**src/rtl/alu_issue_stage_if.sv**
```systemverilog
// Handshake bundle between the register-read stage, the issue stage and the ALU.
// The slave modport is the issue stage's view. The master modport is the surrounding pipeline's view.
interface alu_issue_stage_if #(
    parameter int CNT_W = 16
);
    logic             in_valid;
    logic             in_ready;
    logic [31:0]      instr;
    logic [31:0]      rs1_data;
    logic [31:0]      rs2_data;
    logic             out_valid;
    logic             out_ready;
    logic             add_en;
    logic             sub_en;
    logic             sra_en;
    logic             sll_en;
    logic             slt_en;
    logic             sltu_en;
    logic             xor_en;
    logic             srl_en;
    logic             or_en;
    logic             and_en;
    logic [31:0]      op_a;
    logic [31:0]      op_b;
    logic [4:0]       rd_addr;
    logic             illegal;
    logic [CNT_W-1:0] illegal_count;

    modport slave (
        input  in_valid, instr, rs1_data, rs2_data, out_ready,
        output in_ready, out_valid,
        output add_en, sub_en, sra_en, sll_en, slt_en, sltu_en,
        output xor_en, srl_en, or_en, and_en,
        output op_a, op_b, rd_addr, illegal, illegal_count
    );

    modport master (
        output in_valid, instr, rs1_data, rs2_data, out_ready,
        input  in_ready, out_valid,
        input  add_en, sub_en, sra_en, sll_en, slt_en, sltu_en,
        input  xor_en, srl_en, or_en, and_en,
        input  op_a, op_b, rd_addr, illegal, illegal_count
    );
endinterface

```
**src/rtl/alu_issue_stage.sv**
```systemverilog
// RV32I OP/OP-IMM decode and issue register: one-hot ALU strobes plus operands, valid/ready out.
// Valid/ready: a transfer happens on a rising edge where valid && ready; valid never waits on ready.
module alu_issue_stage #(
    parameter int IMM_W = 12,
    parameter int CNT_W = 16
) (
    input  logic              clk,
    input  logic              rst_n,
    input  logic              flush,
    alu_issue_stage_if.slave  bus
);
    // Bit positions of the one-hot enable vector
    localparam int B_ADD  = 0;
    localparam int B_SUB  = 1;
    localparam int B_SRA  = 2;
    localparam int B_SLL  = 3;
    localparam int B_SLT  = 4;
    localparam int B_SLTU = 5;
    localparam int B_XOR  = 6;
    localparam int B_SRL  = 7;
    localparam int B_OR   = 8;
    localparam int B_AND  = 9;

    localparam logic [6:0] OPC_OP     = 7'b0110011;
    localparam logic [6:0] OPC_OP_IMM = 7'b0010011;
    localparam logic [6:0] F7_ZERO    = 7'b0000000;
    localparam logic [6:0] F7_ALT     = 7'b0100000;

    typedef enum logic {
        EMPTY = 1'b0,
        FULL  = 1'b1
    } state_e;

    state_e           state_q, state_d;
    logic [9:0]       en_q, en_d;
    logic             ill_q, ill_d;
    logic [31:0]      opa_q, opa_d;
    logic [31:0]      opb_q, opb_d;
    logic [4:0]       rd_q, rd_d;
    logic [CNT_W-1:0] cnt_q, cnt_d;

    logic [6:0]  opcode;
    logic [2:0]  funct3;
    logic [6:0]  funct7;
    logic [31:0] imm_sext;
    logic [9:0]  dec_en;
    logic        dec_ill;
    logic [31:0] dec_opb;
    logic        accept;
    logic        drain;
    logic        unused_rs1_field;

    assign opcode   = bus.instr[6:0];
    assign funct3   = bus.instr[14:12];
    assign funct7   = bus.instr[31:25];
    assign imm_sext = {{(32-IMM_W){bus.instr[19+IMM_W]}}, bus.instr[19+IMM_W:20]};
    assign unused_rs1_field = ^bus.instr[19:15];

    function automatic logic [9:0] f3_onehot(input logic [2:0] f3);
        logic [9:0] e;
        e = '0;
        case (f3)
            3'b000:  e[B_ADD]  = 1'b1;
            3'b001:  e[B_SLL]  = 1'b1;
            3'b010:  e[B_SLT]  = 1'b1;
            3'b011:  e[B_SLTU] = 1'b1;
            3'b100:  e[B_XOR]  = 1'b1;
            3'b101:  e[B_SRL]  = 1'b1;
            3'b110:  e[B_OR]   = 1'b1;
            default: e[B_AND]  = 1'b1;
        endcase
        return e;
    endfunction

    always_comb begin
        dec_en  = '0;
        dec_ill = 1'b0;
        dec_opb = bus.rs2_data;
        case (opcode)
            OPC_OP: begin
                if (funct7 == F7_ZERO) begin
                    dec_en = f3_onehot(funct3);
                end else if (funct7 == F7_ALT && funct3 == 3'b000) begin
                    dec_en[B_SUB] = 1'b1;
                end else if (funct7 == F7_ALT && funct3 == 3'b101) begin
                    dec_en[B_SRA] = 1'b1;
                end else begin
                    dec_ill = 1'b1;
                end
            end
            OPC_OP_IMM: begin
                // Shift-immediates reuse the upper immediate bits as a funct7 qualifier
                dec_opb = imm_sext;
                if (funct3 == 3'b001) begin
                    if (funct7 == F7_ZERO) dec_en[B_SLL] = 1'b1;
                    else                   dec_ill = 1'b1;
                end else if (funct3 == 3'b101) begin
                    if (funct7 == F7_ZERO)     dec_en[B_SRL] = 1'b1;
                    else if (funct7 == F7_ALT) dec_en[B_SRA] = 1'b1;
                    else                       dec_ill = 1'b1;
                end else begin
                    dec_en = f3_onehot(funct3);
                end
            end
            default: dec_ill = 1'b1;
        endcase
    end

    assign bus.in_ready = (state_q == EMPTY) || bus.out_ready;
    assign accept       = bus.in_valid && bus.in_ready && !flush;
    assign drain        = (state_q == FULL) && bus.out_ready;

    always_comb begin
        state_d = state_q;
        if (flush)       state_d = EMPTY;
        else if (accept) state_d = FULL;
        else if (drain)  state_d = EMPTY;
    end

    always_comb begin
        en_d  = en_q;
        ill_d = ill_q;
        opa_d = opa_q;
        opb_d = opb_q;
        rd_d  = rd_q;
        cnt_d = cnt_q;
        if (flush) begin
            en_d  = '0;
            ill_d = 1'b0;
        end else if (accept) begin
            en_d  = dec_en;
            ill_d = dec_ill;
            opa_d = bus.rs1_data;
            opb_d = dec_opb;
            rd_d  = bus.instr[11:7];
            if (dec_ill && cnt_q != {CNT_W{1'b1}}) cnt_d = cnt_q + 1'b1;
        end else if (drain) begin
            en_d  = '0;
            ill_d = 1'b0;
        end
    end

    always_ff @(posedge clk or negedge rst_n) begin
        if (!rst_n) begin
            state_q <= EMPTY;
            en_q    <= '0;
            ill_q   <= 1'b0;
            opa_q   <= '0;
            opb_q   <= '0;
            rd_q    <= '0;
            cnt_q   <= '0;
        end else begin
            state_q <= state_d;
            en_q    <= en_d;
            ill_q   <= ill_d;
            opa_q   <= opa_d;
            opb_q   <= opb_d;
            rd_q    <= rd_d;
            cnt_q   <= cnt_d;
        end
    end

    assign bus.out_valid     = (state_q == FULL);
    assign bus.add_en        = en_q[B_ADD];
    assign bus.sub_en        = en_q[B_SUB];
    assign bus.sra_en        = en_q[B_SRA];
    assign bus.sll_en        = en_q[B_SLL];
    assign bus.slt_en        = en_q[B_SLT];
    assign bus.sltu_en       = en_q[B_SLTU];
    assign bus.xor_en        = en_q[B_XOR];
    assign bus.srl_en        = en_q[B_SRL];
    assign bus.or_en         = en_q[B_OR];
    assign bus.and_en        = en_q[B_AND];
    assign bus.op_a          = opa_q;
    assign bus.op_b          = opb_q;
    assign bus.rd_addr       = rd_q;
    assign bus.illegal       = ill_q;
    assign bus.illegal_count = cnt_q;
endmodule

```
**src/flat_wrapper.sv**
```systemverilog
// flat-port wrapper written by rule: the top's interface ports become plain ports
module alu_issue_stage_flat 
#(
    parameter int IMM_W = 12,
    parameter int CNT_W = 16
)
  (clk, rst_n, flush, bus_in_valid, bus_instr, bus_rs1_data, bus_rs2_data, bus_out_ready, bus_in_ready, bus_out_valid, bus_add_en, bus_sub_en, bus_sra_en, bus_sll_en, bus_slt_en, bus_sltu_en, bus_xor_en, bus_srl_en, bus_or_en, bus_and_en, bus_op_a, bus_op_b, bus_rd_addr, bus_illegal, bus_illegal_count);
  alu_issue_stage_if #(.CNT_W(CNT_W)) bus_i ();
  input  logic clk;
  input  logic rst_n;
  input  logic flush;
  input wire logic [$bits(bus_i.in_valid)-1:0] bus_in_valid;
  input wire logic [$bits(bus_i.instr)-1:0] bus_instr;
  input wire logic [$bits(bus_i.rs1_data)-1:0] bus_rs1_data;
  input wire logic [$bits(bus_i.rs2_data)-1:0] bus_rs2_data;
  input wire logic [$bits(bus_i.out_ready)-1:0] bus_out_ready;
  output wire logic [$bits(bus_i.in_ready)-1:0] bus_in_ready;
  output wire logic [$bits(bus_i.out_valid)-1:0] bus_out_valid;
  output wire logic [$bits(bus_i.add_en)-1:0] bus_add_en;
  output wire logic [$bits(bus_i.sub_en)-1:0] bus_sub_en;
  output wire logic [$bits(bus_i.sra_en)-1:0] bus_sra_en;
  output wire logic [$bits(bus_i.sll_en)-1:0] bus_sll_en;
  output wire logic [$bits(bus_i.slt_en)-1:0] bus_slt_en;
  output wire logic [$bits(bus_i.sltu_en)-1:0] bus_sltu_en;
  output wire logic [$bits(bus_i.xor_en)-1:0] bus_xor_en;
  output wire logic [$bits(bus_i.srl_en)-1:0] bus_srl_en;
  output wire logic [$bits(bus_i.or_en)-1:0] bus_or_en;
  output wire logic [$bits(bus_i.and_en)-1:0] bus_and_en;
  output wire logic [$bits(bus_i.op_a)-1:0] bus_op_a;
  output wire logic [$bits(bus_i.op_b)-1:0] bus_op_b;
  output wire logic [$bits(bus_i.rd_addr)-1:0] bus_rd_addr;
  output wire logic [$bits(bus_i.illegal)-1:0] bus_illegal;
  output wire logic [$bits(bus_i.illegal_count)-1:0] bus_illegal_count;
  assign bus_i.in_valid = bus_in_valid;
  assign bus_i.instr = bus_instr;
  assign bus_i.rs1_data = bus_rs1_data;
  assign bus_i.rs2_data = bus_rs2_data;
  assign bus_i.out_ready = bus_out_ready;
  assign bus_in_ready = bus_i.in_ready;
  assign bus_out_valid = bus_i.out_valid;
  assign bus_add_en = bus_i.add_en;
  assign bus_sub_en = bus_i.sub_en;
  assign bus_sra_en = bus_i.sra_en;
  assign bus_sll_en = bus_i.sll_en;
  assign bus_slt_en = bus_i.slt_en;
  assign bus_sltu_en = bus_i.sltu_en;
  assign bus_xor_en = bus_i.xor_en;
  assign bus_srl_en = bus_i.srl_en;
  assign bus_or_en = bus_i.or_en;
  assign bus_and_en = bus_i.and_en;
  assign bus_op_a = bus_i.op_a;
  assign bus_op_b = bus_i.op_b;
  assign bus_rd_addr = bus_i.rd_addr;
  assign bus_illegal = bus_i.illegal;
  assign bus_illegal_count = bus_i.illegal_count;
  alu_issue_stage #(.IMM_W(IMM_W), .CNT_W(CNT_W)) u_core (.clk(clk), .rst_n(rst_n), .flush(flush), .bus(bus_i));
endmodule
```
**config.mk**
```make
export PLATFORM = asap7
export DESIGN_NAME = alu_issue_stage_flat
export DESIGN_NICKNAME = d
export VERILOG_FILES = /design/src/rtl/alu_issue_stage_if.sv /design/src/rtl/alu_issue_stage.sv /design/src/flat_wrapper.sv
export SDC_FILE = /design/constraint.sdc
export NUM_CORES = 1
export LEC_CHECK = 0
export BUFFER_PORTS_ARGS = -buffer_cell BUFx2_ASAP7_75t_R
export CAP_MARGIN = 20
export CORE_MARGIN = 2.5
export CORE_UTILIZATION = 50
export CORNER = TC
export DETAILED_ROUTE_END_ITERATION = 12
export PLACE_DENSITY = 0.79
export SLEW_MARGIN = 20
export SYNTH_ARGS = -nofsm -noshare
export SYNTH_HDL_FRONTEND = slang
export SYNTH_SLANG_ARGS = --single-unit
```
**constraint.sdc**
```tcl
# times in ps, capacitances in fF
create_clock -name clk -period 480 [get_ports clk]
set_clock_uncertainty 15 [all_clocks]
set_input_delay 96 -clock clk [delete_from_list [all_inputs] [get_ports clk]]
set_output_delay 96 -clock clk [all_outputs]
set_load 0.5 [all_outputs]
```
* After elaboration in Yosys (flattened, before gate mapping)
Index checks and enable logic that the tools add are counted.
** Storage, ports and cells
- Register bits after elaboration :: 97
- Input port bits :: 101
- Output and inout bits :: 98
- Logic and storage cells :: 80
** Cells by class
- Add/subtract/negate cells :: 1
- Eq/ne operators :: 10
- Multiplexer cells :: 45
- Bitwise gates (word level) :: 2
- Reduce and logical (&&, ||, !) cells :: 15
** Operator list (count)
- 2-to-1 mux 1 bit :: 33
- 2-to-1 mux 32 bit :: 1
- 2-to-1 mux 10 bit :: 3
- case mux 10 bit (2 select lines) :: 1
- adder 16 x 1 -> 16 bit (second input constant) :: 1
- inequality test 16 bit (second input constant) :: 1
- equality test 7 x 6 -> 1 bit (second input constant) :: 2
- equality test 3 bit (second input constant) :: 3
- equality test 7 x 5 -> 1 bit (second input constant) :: 1
- logical NOT 7 bit :: 1
- 2-to-1 mux 7 bit :: 1
- OR reduction 7 bit :: 1
- equality test 3 x 2 -> 1 bit (second input constant) :: 2
- logical AND 1 bit :: 6
- 2-to-1 mux 6 bit :: 1
- OR reduction 5 bit :: 1
- 2-to-1 mux 2 bit :: 2
- 2-to-1 mux 4 bit :: 1
- equality test 3 x 1 -> 1 bit (second input constant) :: 1
- logical NOT 3 bit :: 1
- 2-to-1 mux 3 bit :: 1
- AND reduction 3 bit :: 1
- nonzero test 3 bit :: 1
- inverter 1 bit :: 2
- 4 further kinds :: 4

* Longest topological paths before layout
Gate-level depths: netlist (run 1).
- Word-level depth :: 8
- Depth in mapped cells :: 8
- Gate-level depth less buffers :: 7

* Worst setup path after synthesis (run 1)
No wires, ideal clock.
- Path kind :: input to register
- Start :: in bus_instr[1]
- End :: reg u_core.cnt_q[9] (netlist: u_core.bus.illegal_count[9])
- Setup time :: 28.6 ps
- Arrival :: 320.4 ps
- Data required time :: 436.4 ps
- Slack :: 116.0 ps
- Stages on the path :: 7
- Path buffers :: 1
- Cells stage by stage :: AND2x2 AND5x2 AND5x1 OR3x2 BUFx3 AND4x2 XNOR2x1
** On the way
- Longest elaborated chain between the ends :: 4
- Elaborated cells on any way between the ends :: 5
- Those cells by class :: eq/ne (2); mux (1); reduce/logical (2)
** RTL lines
- start, declared :: line flat_wrapper.sv:13 : input wire logic [$bits(bus_i.instr)-1:0] bus_instr;
- equality test 7 x 5 -> 1 bit or equality test 7 x 6 -> 1 bit (tied branches) :: line alu_issue_stage.sv:79 : case (opcode)
- case mux 1 bit (2 select lines) * :: line alu_issue_stage.sv:79
- logical AND 1 bit * :: line alu_issue_stage.sv:136 : if (dec_ill && cnt_q != {CNT_W{1'b1}}) cnt_d = cnt_q + 1'b1;
- AND reduction 3 bit (no source line) *
- end signal, assigned :: line alu_issue_stage.sv:159 : cnt_q <= cnt_d;
- end, declared :: line alu_issue_stage.sv:40 : logic [CNT_W-1:0] cnt_q, cnt_d;
Every way passes the cells marked *; elsewhere a longest branch is shown, timed or not.
A chain may end at the register's enable or synchronous reset.

* Worst setup path after layout (run 1)
- Start :: in bus_instr[5]
- End :: reg u_core.opb_q[28] (netlist: u_core.bus.op_b[28])
** On the way
- Longest elaborated chain between the ends :: 2
** RTL lines
- equality test 7 x 5 -> 1 bit :: line alu_issue_stage.sv:79
- 2-to-1 mux 32 bit :: line alu_issue_stage.sv:79
- end signal, assigned :: line alu_issue_stage.sv:157 : opb_q <= opb_d;
- end, declared :: line alu_issue_stage.sv:38 : logic [31:0] opb_q, opb_d;
Every way passes these cells.

==> results of run 1 <==
[state kept, by name, summed over array words and instances, names as in the netlist]
signal                    count
u_core.bus.op_a              32
u_core.bus.op_b              32
u_core.bus.illegal_count     16
u_core.en_q                  10
u_core.bus.rd_addr            5
u_core.bus.illegal            1
u_core.bus.out_valid          1
[synthesized netlist by cell type, types with 2 or more instances]
cell type / n
INVx1: 142
DFFASRHQNx1: 97
AND2x2: 42
AO21x1: 40
AOI21x1: 34
OA211x2: 33
BUFx2: 21
NAND2x1: 17
OR3x1: 10
XNOR2x2: 7
OAI22x1: 6
XNOR2x1: 6
OR2x2: 5
OR5x1: 5
AND3x1: 4
AND4x2: 4
NOR2x1: 4
OA21x2: 4
AO32x1: 3
OR4x1: 3
AND3x2: 2
AND5x1: 2
[power by group]
| group | switching (mW) | internal [mW] | total (mW) |
|---|---|---|---|
| sequential | 0.0348 | 0.259 | 0.294 |
| clock | 0.0788 | 0.0631 | 0.142 |
| combinational | 0.0867 | 0.103 | 0.190 |
| total | 0.200 | 0.425 | 0.626 |
[final cells by class]
type	instances	area, um^2	area share [%]
Tap cell	86	2.51	2.74
Sequential cell	97	36.8	40.2
Inverter	143	6.27	6.85
Clock inverter	3	0.248	0.271
Tie cell	97	4.24	4.63
Multi-Input combinational cell	238	25.3	27.6
Clock buffer	13	1.57	1.72
Timing Repair Buffer	198	14.6	16.0
[metal layers]
metal	GRT usage (%)	wire length, um
M2	13.8	549
M3	14.5	834
M4	5.94	296
M5	4.56	173
M6	0	0
M7	0	0
[placed cells by master, fill, tap and decap left out, types with 5 or more instances in the layout]
cell type,instances
OR2x2,5
AND2x2,42
OR3x1,10
INVx1,142
NAND2x1,17
OR5x1,5
BUFx4,9
TIEHIx1,97
XNOR2x2,7
XNOR2x1,6
DFFASRHQNx1,97
AOI21x1,34
BUFx2,193
AO21x1,40
OAI22x1,6
OA211x2,33
[worst register-to-register path, stage delays in order, from the launching register on]
cell and delay, ps:
DFFASRHQNx1 81, OR5x1 57, OR5x1 59, OR4x1 68
INVx1 29, OR4x1 27, XNOR2x1 23
[how the worst max path moves through the flow]
stage | startpoint | end | cells after the start
4_1_cts | bus_instr[5] | u_core.bus.op_b[28] | 7
3_3_place_gp | bus_instr[5] | u_core.bus.op_b[30] | 7
3_5_place_dp | bus_instr[5] | u_core.bus.op_b[28] | 7
2_1_floorplan | bus_instr[1] | u_core.bus.illegal_count[9] | 7
6_report | bus_instr[5] | u_core.bus.op_b[28] | 7
5_1_grt | bus_instr[5] | u_core.bus.op_b[28] | 7
[kinds of logic after synthesis]
| group | synth area share [%] |
|---|---|
| and+or+nand+nor | 13.8 |
| buffers and inverters | 11.5 |
| xor gates and xnor gates | 3.33 |
| other | 0.0624 |
| DFF | 52.4 |
| AOI/OAI and AO/OA | 19.0 |
[per-stage QoR]
step / total power, mW / cells
final: 0.626 / 875
after global routing: 0.650 / 875
after global placement: 0.487 / 859
after floorplan: 0.403 / 598
after CTS: 0.631 / 875
after detailed placement: 0.492 / 859
==> key figures, run 1 <==
Outcome
  – Run status: finished clean

Worst setup path
  – Worst EP arrival: 407 ps
  – Slowest-stage cell, CP: AND5x2
  – Critical path peak fanout: 24
  – Max stage delay on crit path: 75 ps
  – Worst Path Required: 510 ps
  – CP delay by family, top: simple AND/OR/NAND/NOR gates
  – R2R setup slack: 106 ps
  – Worst reg-to-reg path cell count: 6
  – Crit-path cells: BUFx2 > INVx1 > AND5x2 > BUFx3 > NAND2x1 > OA211x2 > AOI21x1
  – Reg2reg start: u_core.bus.illegal_count[1]
  – Reg-to-reg endpoint: u_core.bus.illegal_count[2]
  – Worst setup SP type: input port
  – Setup Crit Path Kind: input port to flip-flop
  – Worst setup EP type: flip-flop
  – Worst Path Buf+Inv: 3

Logic synthesis
  – Ys flop type: DFFASRHQNx1
  – Yosys top cell area share: 52.4%
  – Synth cell types: 33
  – Ranking of synthesized cells by area: DFFASRHQNx1 (52%), INVx1 (8.9%), AOI21x1 (5.7%)
  – Post-synth ARST share: 100%
  – Synth Instances: 502
  – Mapped Avg Cell Area: 0.140 um^2
  – Mapped cell area: 70.1 um^2
  – Post-synthesis register bit count: 97
  – Sequential area share after synthesis: 52.4%
  – Yosys top cell by area: DFFASRHQNx1
  – Ys Warns: 1

Finish
  – Area delta synth->final: 30.5%
  – Design Area, Final: 91.5 um^2
  – Fill cells: 747
  – Nets@finish: 885
  – Post-layout util: 67.0%
  – Share of layout cells above drive strength 1: 40.2%
  – # diodes: 0

CTS
  – Num CTS Buffers: 9
  – Clock Path Buffers: 2
  – Cts hold-fix bufs: 0
  – Post-CTS setup buffers: 0
  – CTS root buf: BUFx4
  – H-tree lvl count: 3
  – CTS-repair resized insts: 0
  – Clk slew on worst S/H paths: 27 ps
  – Worst-Skew Late Latency: 65 ps
  – Clk sinks: 97
  – CTS tree: done

Timing
  – Post-route clock period utilization: 78.7%
  – Final Critical Period: 378 ps
  – RSZ-0062 raised after global routing: no
  – Max transition margin: 22.8%
  – Min Hold Slack: 32.0 ps
  – Worst slew pin tran: 247 ps
  – Hold Fails Final Rpt: 0
  – Fmax: 2650 MHz
  – Finish-stage setup viols: 0
  – Setup TNS: 0 ps
  – Max Slew Vio Count: 0
  – Final worst-path setup slack: 102 ps

Routing
  – DR iter-0 viols: 144
  – Total Wirelength: 1850 um
  – Drt drc: 0
  – Via-to-Cell Ratio: 6.12
  – Total number of vias: 5,351
  – Initial DRT Pass Iterations: 4
  – Antenna-violating nets left: 0
  – WL per Instance: 2.12 um

Floorplanning
  – DIE WIDTH: 16.8 um
  – Rows: 43
  – Top-level port count: 199
  – Die H: 16.8 um
  – Die ar.: 284 um^2
  – Core Area: 137 um^2
  – Initial Util: 51.3%

Global routing
  – Global-route wire length before repair: 2790 um
  – Aggregate global routing overflow: 0
  – Vias in the first global route: 5,231
  – Largest net degree at the start of global routing: 73
  – Gr usage total: 7.81%

Hold path
  – HP Class: input port to asynchronous set/reset pin

Run
  – Max Cap Violations: 0

Place
  – DP Worst Slack: 36.1 ps
  – Area after DPL: 89.7 um^2
  – Port Buf Inserts: 193
  – Gpl congestion: 0.549
  – HPWL after DPL: 1500 um

Power
  – VDD IR max: 0.00260 V
  – Pleak: 64.0 nW
  – Pwr Density: 6830 nW/um^2
No activity file was read; power rests on OpenSTA's default activity.
==> run 2: changes to the inputs <==
ABC_AREA = 1   (was not set)
PLACE_DENSITY = 0.78   (was 0.79)
clock period = 370 ps   (was 480 ps; I/O delays follow)
==> key figures, run 2 <==
Worst setup path
  – Worst Path Required: 404 ps (was 510 ps)
  – Worst Path Buf+Inv: 0 (was 3)
  – Slowest-stage cell, CP: DFFASRHQNx1 (was AND5x2)
  – Worst setup EP type: flip-flop (unchanged)
  – Worst setup SP type: flip-flop (was input port)
  – Crit-path cells: NOR2x2 > NAND2x2 > NOR2x2 > NAND2x1 > NOR2x1 > XOR2x2 > NAND3x1 > NAND2x2 (was BUFx2 > INVx1 > AND5x2 > BUFx3 > NAND2x1 > OA211x2 > AOI21x1)
  – Max stage delay on crit path: 83 ps (was 75 ps)
  – CP delay by family, top: simple AND/OR/NAND/NOR gates (unchanged)
  – Setup Crit Path Kind: flip-flop to flip-flop (was input port to flip-flop)
  – Worst EP arrival: 344 ps (was 407 ps)
  – R2R setup slack: 60 ps (was 106 ps)
  – Critical path peak fanout: 5 (was 24)

Routing
  – WL per Instance: 2.12 um (about the same)
  – Via-to-Cell Ratio: 6.16 (was 6.12)
  – Total Wirelength: 1930 um (was 1850 um)
  – Drt drc: 0 (unchanged)
  – Initial DRT Pass Iterations: 4 (unchanged)
  – DR iter-0 viols: 183 (was 144)
  – Antenna-violating nets left: 0 (unchanged)
  – Total number of vias: 5,612 (was 5,351)

Floorplanning
  – Die ar.: 301 um^2 (was 284 um^2)
  – Top-level port count: 199 (unchanged)
  – DIE WIDTH: 17.3 um (was 16.8 um)
  – Initial Util: 52.3% (was 51.3%)
  – Rows: 44 (was 43)
  – Core Area: 146 um^2 (was 137 um^2)
  – Die H: 17.3 um (was 16.8 um)

Finish
  – # diodes: 0 (unchanged)
  – Multi-input logic area: 31.9 um^2 (was 25.3 um^2)
  – Share of layout cells above drive strength 1: 34.1% (was 40.2%)
  – Reg area: 36.8 um^2 (unchanged)
  – Nets@finish: 919 (was 885)
  – Fill cells: 757 (was 747)
  – Post-layout util: 67.0% (about the same)
  – Area delta synth->final: 28.0% (was 30.5%)
  – Commonest non-fill, non-tap cell in the layout: BUFx2 (unchanged)
  – Commonest cells after routing, fill and taps aside: BUFx2 (193), INVx1 (104), DFFASRHQNx1 (97), TIEHIx1 (97) (was BUFx2 (193), INVx1 (142), DFFASRHQNx1 (97), TIEHIx1 (97), AND2x2 (42))

Timing
  – Worst slew pin tran: 155 ps (was 247 ps)
  – Max Slew Vio Count: 0 (unchanged)
  – Post-route clock period utilization: 83.7%
  – Final worst-path setup slack: 60.2 ps (was 102 ps)
  – Final Critical Period: 310 ps
  – Hold Fails Final Rpt: 2 (was 0)
  – Finish-stage setup viols: 0 (unchanged)
  – Fmax: 3230 MHz
  – Setup TNS: 0 ps (unchanged)
  – RSZ-0062 raised after global routing: no (unchanged)
  – Min Hold Slack: -1.73 ps (was 32.0 ps)
  – Max transition margin: 51.7% (was 22.8%)

CTS
  – CTS-repair resized insts: 0 (unchanged)
  – CTS root buf: BUFx4 (unchanged)
  – Clock Path Buffers: 2 (unchanged)
  – Cts hold-fix bufs: 0 (unchanged)
  – Clk slew on worst S/H paths: 29 ps (was 27 ps)
  – Post-CTS setup buffers: 0 (unchanged)
  – Worst-Skew Late Latency: 66 ps (was 65 ps)
  – H-tree lvl count: 3 (unchanged)
  – Num CTS Buffers: 9 (unchanged)
  – Clk sinks: 97 (unchanged)
  – CTS tree: done (unchanged)

Logic synthesis
  – Cell with the most instances after synthesis: INVx1 (unchanged)
  – Ys Warns: 1 (unchanged)
  – Ys flop type: DFFASRHQNx1 (unchanged)
  – Top cells by count, synth: INVx1 (104), DFFASRHQNx1 (97), AO21x1 (62), NOR2x1 (62), NAND2x1 (38) (was INVx1 (142), DFFASRHQNx1 (97), AND2x2 (42), AO21x1 (40), AOI21x1 (34))
  – Ranking of synthesized cells by area: DFFASRHQNx1 (48%), AO21x1 (7.1%), NOR2x1 (7.1%) (was DFFASRHQNx1 (52%), INVx1 (8.9%), AOI21x1 (5.7%))
  – Mapped cell area: 76.2 um^2 (was 70.1 um^2)
  – Sequential area share after synthesis: 48.2% (was 52.4%)
  – Yosys top cell area share: 48.2% (was 52.4%)
  – Synth cell types: 27 (was 33)
  – Post-synth ARST share: 100% (unchanged)
  – Yosys top cell by area: DFFASRHQNx1 (unchanged)
  – Post-synthesis register bit count: 97 (unchanged)
  – Synth Instances: 532 (was 502)
  – Mapped Avg Cell Area: 0.143 um^2 (was 0.140 um^2)

Power
  – Pwr Density: 7450 nW/um^2 (was 6830 nW/um^2)
  – Pleak: 65.1 nW (was 64.0 nW)
  – VDD IR max: 0.00263 V (was 0.00260 V)

Global routing
  – Routing usage on M4: 4.73% (was 5.94%)
  – Most Crowded Layer GR: M2 (was M3)
  – Gr usage total: 7.64% (was 7.81%)
  – M3 GRT Util: 13.5% (was 14.5%)
  – Largest net degree at the start of global routing: 49 (was 73)
  – Global-route wire length before repair: 2910 um (was 2790 um)
  – Vias in the first global route: 5,318 (was 5,231)
  – GR Util M2: 15.1% (was 13.8%)
  – Aggregate global routing overflow: 0 (unchanged)

Place
  – Gpl congestion: 0.576 (was 0.549)
  – Port Buf Inserts: 193 (unchanged)
  – DP Worst Slack: 40.6 ps (was 36.1 ps)
  – HPWL after DPL: 1580 um (was 1500 um)

Hold path
  – HP Class: input port to asynchronous set/reset pin (unchanged)

Run
  – Max Cap Violations: 0 (unchanged)

Outcome
  – Run status: finished with violations (was finished clean)
  – Failing checks: hold timing
[run 2: cell count changes in the layout (fill, tap and decap cells not counted), sizes merged, moves of 17 or more]
cell,change
AOI21,-27
AO21,+23
NAND2,+35
NOR2,+64
AOI22,+21
OA211,-33
OAI21,+17
AND2,-36
INV,-29
[run 2: area by class of cell]
class / count / share of cell area [%]
tie: 97 / 4.35
timing repair buffer: 205 / 15.8
multi-input combinational: 296 / 32.7
inverter: 112 / 5.18
sequential: 97 / 37.7
clock inverter: 5 / 0.493
clock buffer: 11 / 1.20
tap: 88 / 2.63
[run 2: where the power goes]
| group | leakage (nW) | internal [mW] | switching, mW |
|---|---|---|---|
| registers | 16.6 | 0.299 | 0.0331 |
| logic | 46.5 | 0.114 | 0.110 |
| clock network | 1.97 | 0.0635 | 0.108 |
[run 2: final timing paths]
path                                             startpoint                           end  cells after the start
worst max-delay path            u_core.bus.illegal_count[0]  u_core.bus.illegal_count[12]                      8
worst min-delay path                                  rst_n           u_core.bus.op_b[19]                      1
worst max register to register  u_core.bus.illegal_count[0]  u_core.bus.illegal_count[12]                      8
worst min register to register          u_core.bus.op_b[15]           u_core.bus.op_b[15]                      1
max in group asynchronous                             rst_n            u_core.bus.op_b[6]                      2
min in group clk                           bus_rs1_data[25]           u_core.bus.op_a[25]                      2
[run 2: worst reg2reg max path: stages, from the launching register on]
cell and delay [ps]:
DFFASRHQNx1 83, NOR2x2 27, NAND2x2 23, NOR2x2 25, NAND2x1 29, NOR2x1 24
XOR2x2 39, NAND3x1 15, NAND2x2 13
[run 2: stage by stage]
step	power, mW	cell area (um^2)	hold slack [ps]	instances
detailed placement	0.566	96.0	43.0	895
global placement	0.562	96.0	42.8	895
floorplan	0.473	80.4	37.8	628
finish	0.727	97.6	-1.73	911
CTS	0.733	97.6	5.36	911
global route	0.757	97.6	2.49	911
[run 2: layer usage]
layer	wire, um	vias to the layer above
M7	0	-
M3	816	419
M5	187	2
M1	-	2134
M6	0	0
M2	634	2927
M4	289	130
[run 2: cells by family after synthesis]
logic type / after synthesis / share of synthesized area, %
buffers and inverters: 138 / 9.87
AOI/OAI and AO/OA: 132 / 18.4
other: 1 / 0.0574
DFF: 97 / 48.2
and+or+nand+nor: 154 / 21.4
xor gates and xnor gates: 10 / 2.10
==> run 3: changes to the inputs <==
CORE_UTILIZATION = 47   (was 50)
PLACE_DENSITY = 0.77   (was 0.78)
clock period = 260 ps   (was 370 ps; I/O delays follow)
==> key figures, run 3 (same netlist as run 2, synthesis figures left out) <==
Outcome
  – Run status: finished with violations (unchanged)
  – Failing checks: setup timing (was hold timing)

Routing
  – DR WL M3: 1060 um (was 816 um)
  – WL M2: 707 um (was 634 um)
  – Initial DRT Pass Iterations: 4 (unchanged)
  – Routed wl M4: 278 um (was 289 um)
  – DR iter-0 viols: 160 (was 183)
  – WL per Instance: 2.04 um (was 2.12 um)
  – Total Wirelength: 2200 um (was 1930 um)
  – Drt drc: 0 (unchanged)
  – Antenna-violating nets left: 0 (unchanged)
  – Total number of vias: 6,435 (was 5,612)
  – Via-to-Cell Ratio: 5.98 (was 6.16)

Global routing
  – Gr usage total: 8.03% (was 7.64%)
  – Aggregate global routing overflow: 0 (unchanged)
  – Global-route wire length before repair: 3250 um (was 2910 um)
  – Largest net degree at the start of global routing: 35 (was 49)
  – Vias in the first global route: 6,143 (was 5,318)

Finish
  – Finished Layout Cells: 1,076 (was 911)
  – # diodes: 0 (unchanged)
  – Design Area, Final: 113 um^2 (was 97.6 um^2)
  – Share of layout cells above drive strength 1: 47.2% (was 34.1%)
  – Area delta synth->final: 48.5% (was 28.0%)
  – Commonest non-fill, non-tap cell in the layout: BUFx2 (unchanged)
  – Nets@finish: 1,080 (was 919)
  – Fill cells: 747 (was 757)
  – Commonest cells after routing, fill and taps aside: BUFx2 (269), DFFASRHQNx1 (97), TIEHIx1 (97), INVx1 (96), BUFx3 (73) (was BUFx2 (193), INVx1 (104), DFFASRHQNx1 (97), TIEHIx1 (97))

Floorplanning
  – Initial Util: 48.4% (was 52.3%)
  – Die H: 17.7 um (was 17.3 um)
  – DIE WIDTH: 17.7 um (was 17.3 um)
  – Die ar.: 314 um^2 (was 301 um^2)
  – Rows: 46 (was 44)
  – Top-level port count: 199 (unchanged)
  – Core Area: 158 um^2 (was 146 um^2)

Power
  – VDD IR max: 0.00408 V (was 0.00263 V)
  – Pleak: 87.9 nW (was 65.1 nW)
  – Pwr Density: 10,200 nW/um^2 (was 7450 nW/um^2)

Worst setup path
  – R2R setup slack: -11 ps (was 60 ps)
  – Critical path destination: u_core.bus.illegal_count[12] (unchanged)
  – Worst setup SP type: flip-flop (unchanged)
  – Critical Path Start: u_core.bus.out_valid (was u_core.bus.illegal_count[0])
  – Reg2reg start: u_core.bus.out_valid (was u_core.bus.illegal_count[0])
  – Setup Crit Path Kind: flip-flop to flip-flop (unchanged)
  – Worst Path Required: 295 ps (was 404 ps)
  – Critical path peak fanout: 4 (was 5)
  – Worst EP arrival: 306 ps (was 344 ps)
  – Reg-to-reg endpoint: u_core.bus.illegal_count[12] (unchanged)
  – Worst reg-to-reg path cell count: 8 (unchanged)
  – Worst setup EP type: flip-flop (unchanged)

Timing
  – RSZ-0062 raised after global routing: yes (was no)
  – Hold Fails Final Rpt: 0 (was 2)
  – Post-route clock period utilization: 104% (was 83.7%)
  – Max transition margin: 73.0% (was 51.7%)
  – Final Critical Period: 271 ps (was 310 ps)
  – Max Slew Vio Count: 0 (unchanged)
  – Finish-stage setup viols: 27 (was 0)
  – Final worst-path setup slack: -10.9 ps (was 60.2 ps)
  – Worst slew pin tran: 86.5 ps (was 155 ps)
  – Fmax: 3690 MHz (was 3230 MHz)

Place
  – Area after DPL: 101 um^2 (was 96.0 um^2)
  – Port Buf Inserts: 193 (unchanged)
  – Placed cells: 946 (was 895)
  – Gpl congestion: 0.571 (was 0.576)
  – HPWL after DPL: 1690 um (was 1580 um)

Run
  – Max Cap Violations: 0 (unchanged)

CTS
  – H-tree lvl count: 3 (unchanged)
  – CTS root buf: BUFx4 (unchanged)
  – Num CTS Buffers: 9 (unchanged)
  – Worst-Skew Late Latency: 66 ps (about the same)
  – CTS tree: done (unchanged)
  – Clock Path Buffers: 2 (unchanged)
  – Clk sinks: 97 (unchanged)
  – Clk slew on worst S/H paths: 30 ps (was 29 ps)

Hold path
  – HP Class: input port to flip-flop (was input port to asynchronous set/reset pin)
==> run 3: stage by stage <==
stage,TNS [ps],hold WS (ps),util (%),power (mW),setup WS [ps]
final,-195,3.97,71.8,1.15,-10.9
after global placement,-946,38.4,64.0,0.828,-28.4
after detailed placement,-1126,38.4,64.0,0.836,-32.0
after CTS,-103,0.00726,69.2,1.12,-8.97
after floorplan,-484,15.8,-,0.675,-37.2
after global routing,-384,0.147,71.8,1.19,-17.1
==> run 3: critical path, stage by stage (launching register included) <==
cell	delay, ps
DFFASRHQNx1	72
NOR2x2	20
INVx3	11
AND3x4	31
INVx5	11
AOI21x1	27
BUFx3	34
NAND3x1	17
NAND2x2	13
==> run 3: timing repair <==
item / CTS / global route
gates resized for setup: 19 / 38
pin swaps: 8 / 7
setup buffers: 16 / 11
endpoints found under the hold margin: 71 / 21
gates cloned: 1 / 2
setup endpoints to repair: 100 / 70
hold buffers: 63 / 21
==> run 3: how the worst min path moves through the flow <==
stage,startpoint,to,slack (ps),cells after the start
after floorplan,rst_n,u_core.bus.illegal,16,0
after global placement,rst_n,u_core.bus.op_b[14],38,1
after detailed placement,rst_n,u_core.bus.op_b[14],38,1
after CTS,bus_instr[24],u_core.bus.op_b[4],0.007,3
after global routing,bus_instr[10],u_core.bus.rd_addr[3],0.1,3
final,bus_rs1_data[7],u_core.bus.op_a[7],4,3
==> run 3: metal layers <==
layer  global-route usage (%)  share of wire, %
M2                       15.2                32
M3                       16.0                48
M4                       4.28                13
M5                       3.88               7.0
M6                          0                 0
M7                          0                 0
==> run 3: layout make-up <==
type	instances	area [um^2]	area share [%]
Multi-Input combinational cell	296	32.8	28.9
Timing Repair Buffer	366	29.8	26.3
Inverter	112	5.26	4.65
Tie cell	97	4.24	3.75
Clock inverter	5	0.481	0.425
Sequential cell	97	36.8	32.5
Tap cell	92	2.68	2.37
Clock buffer	11	1.17	1.03
==> run 3: report_power, final <==
part / switching [mW] / internal [mW]
clock network: 0.154 / 0.0903
logic: 0.190 / 0.243
registers: 0.0471 / 0.426
total: 0.391 / 0.759
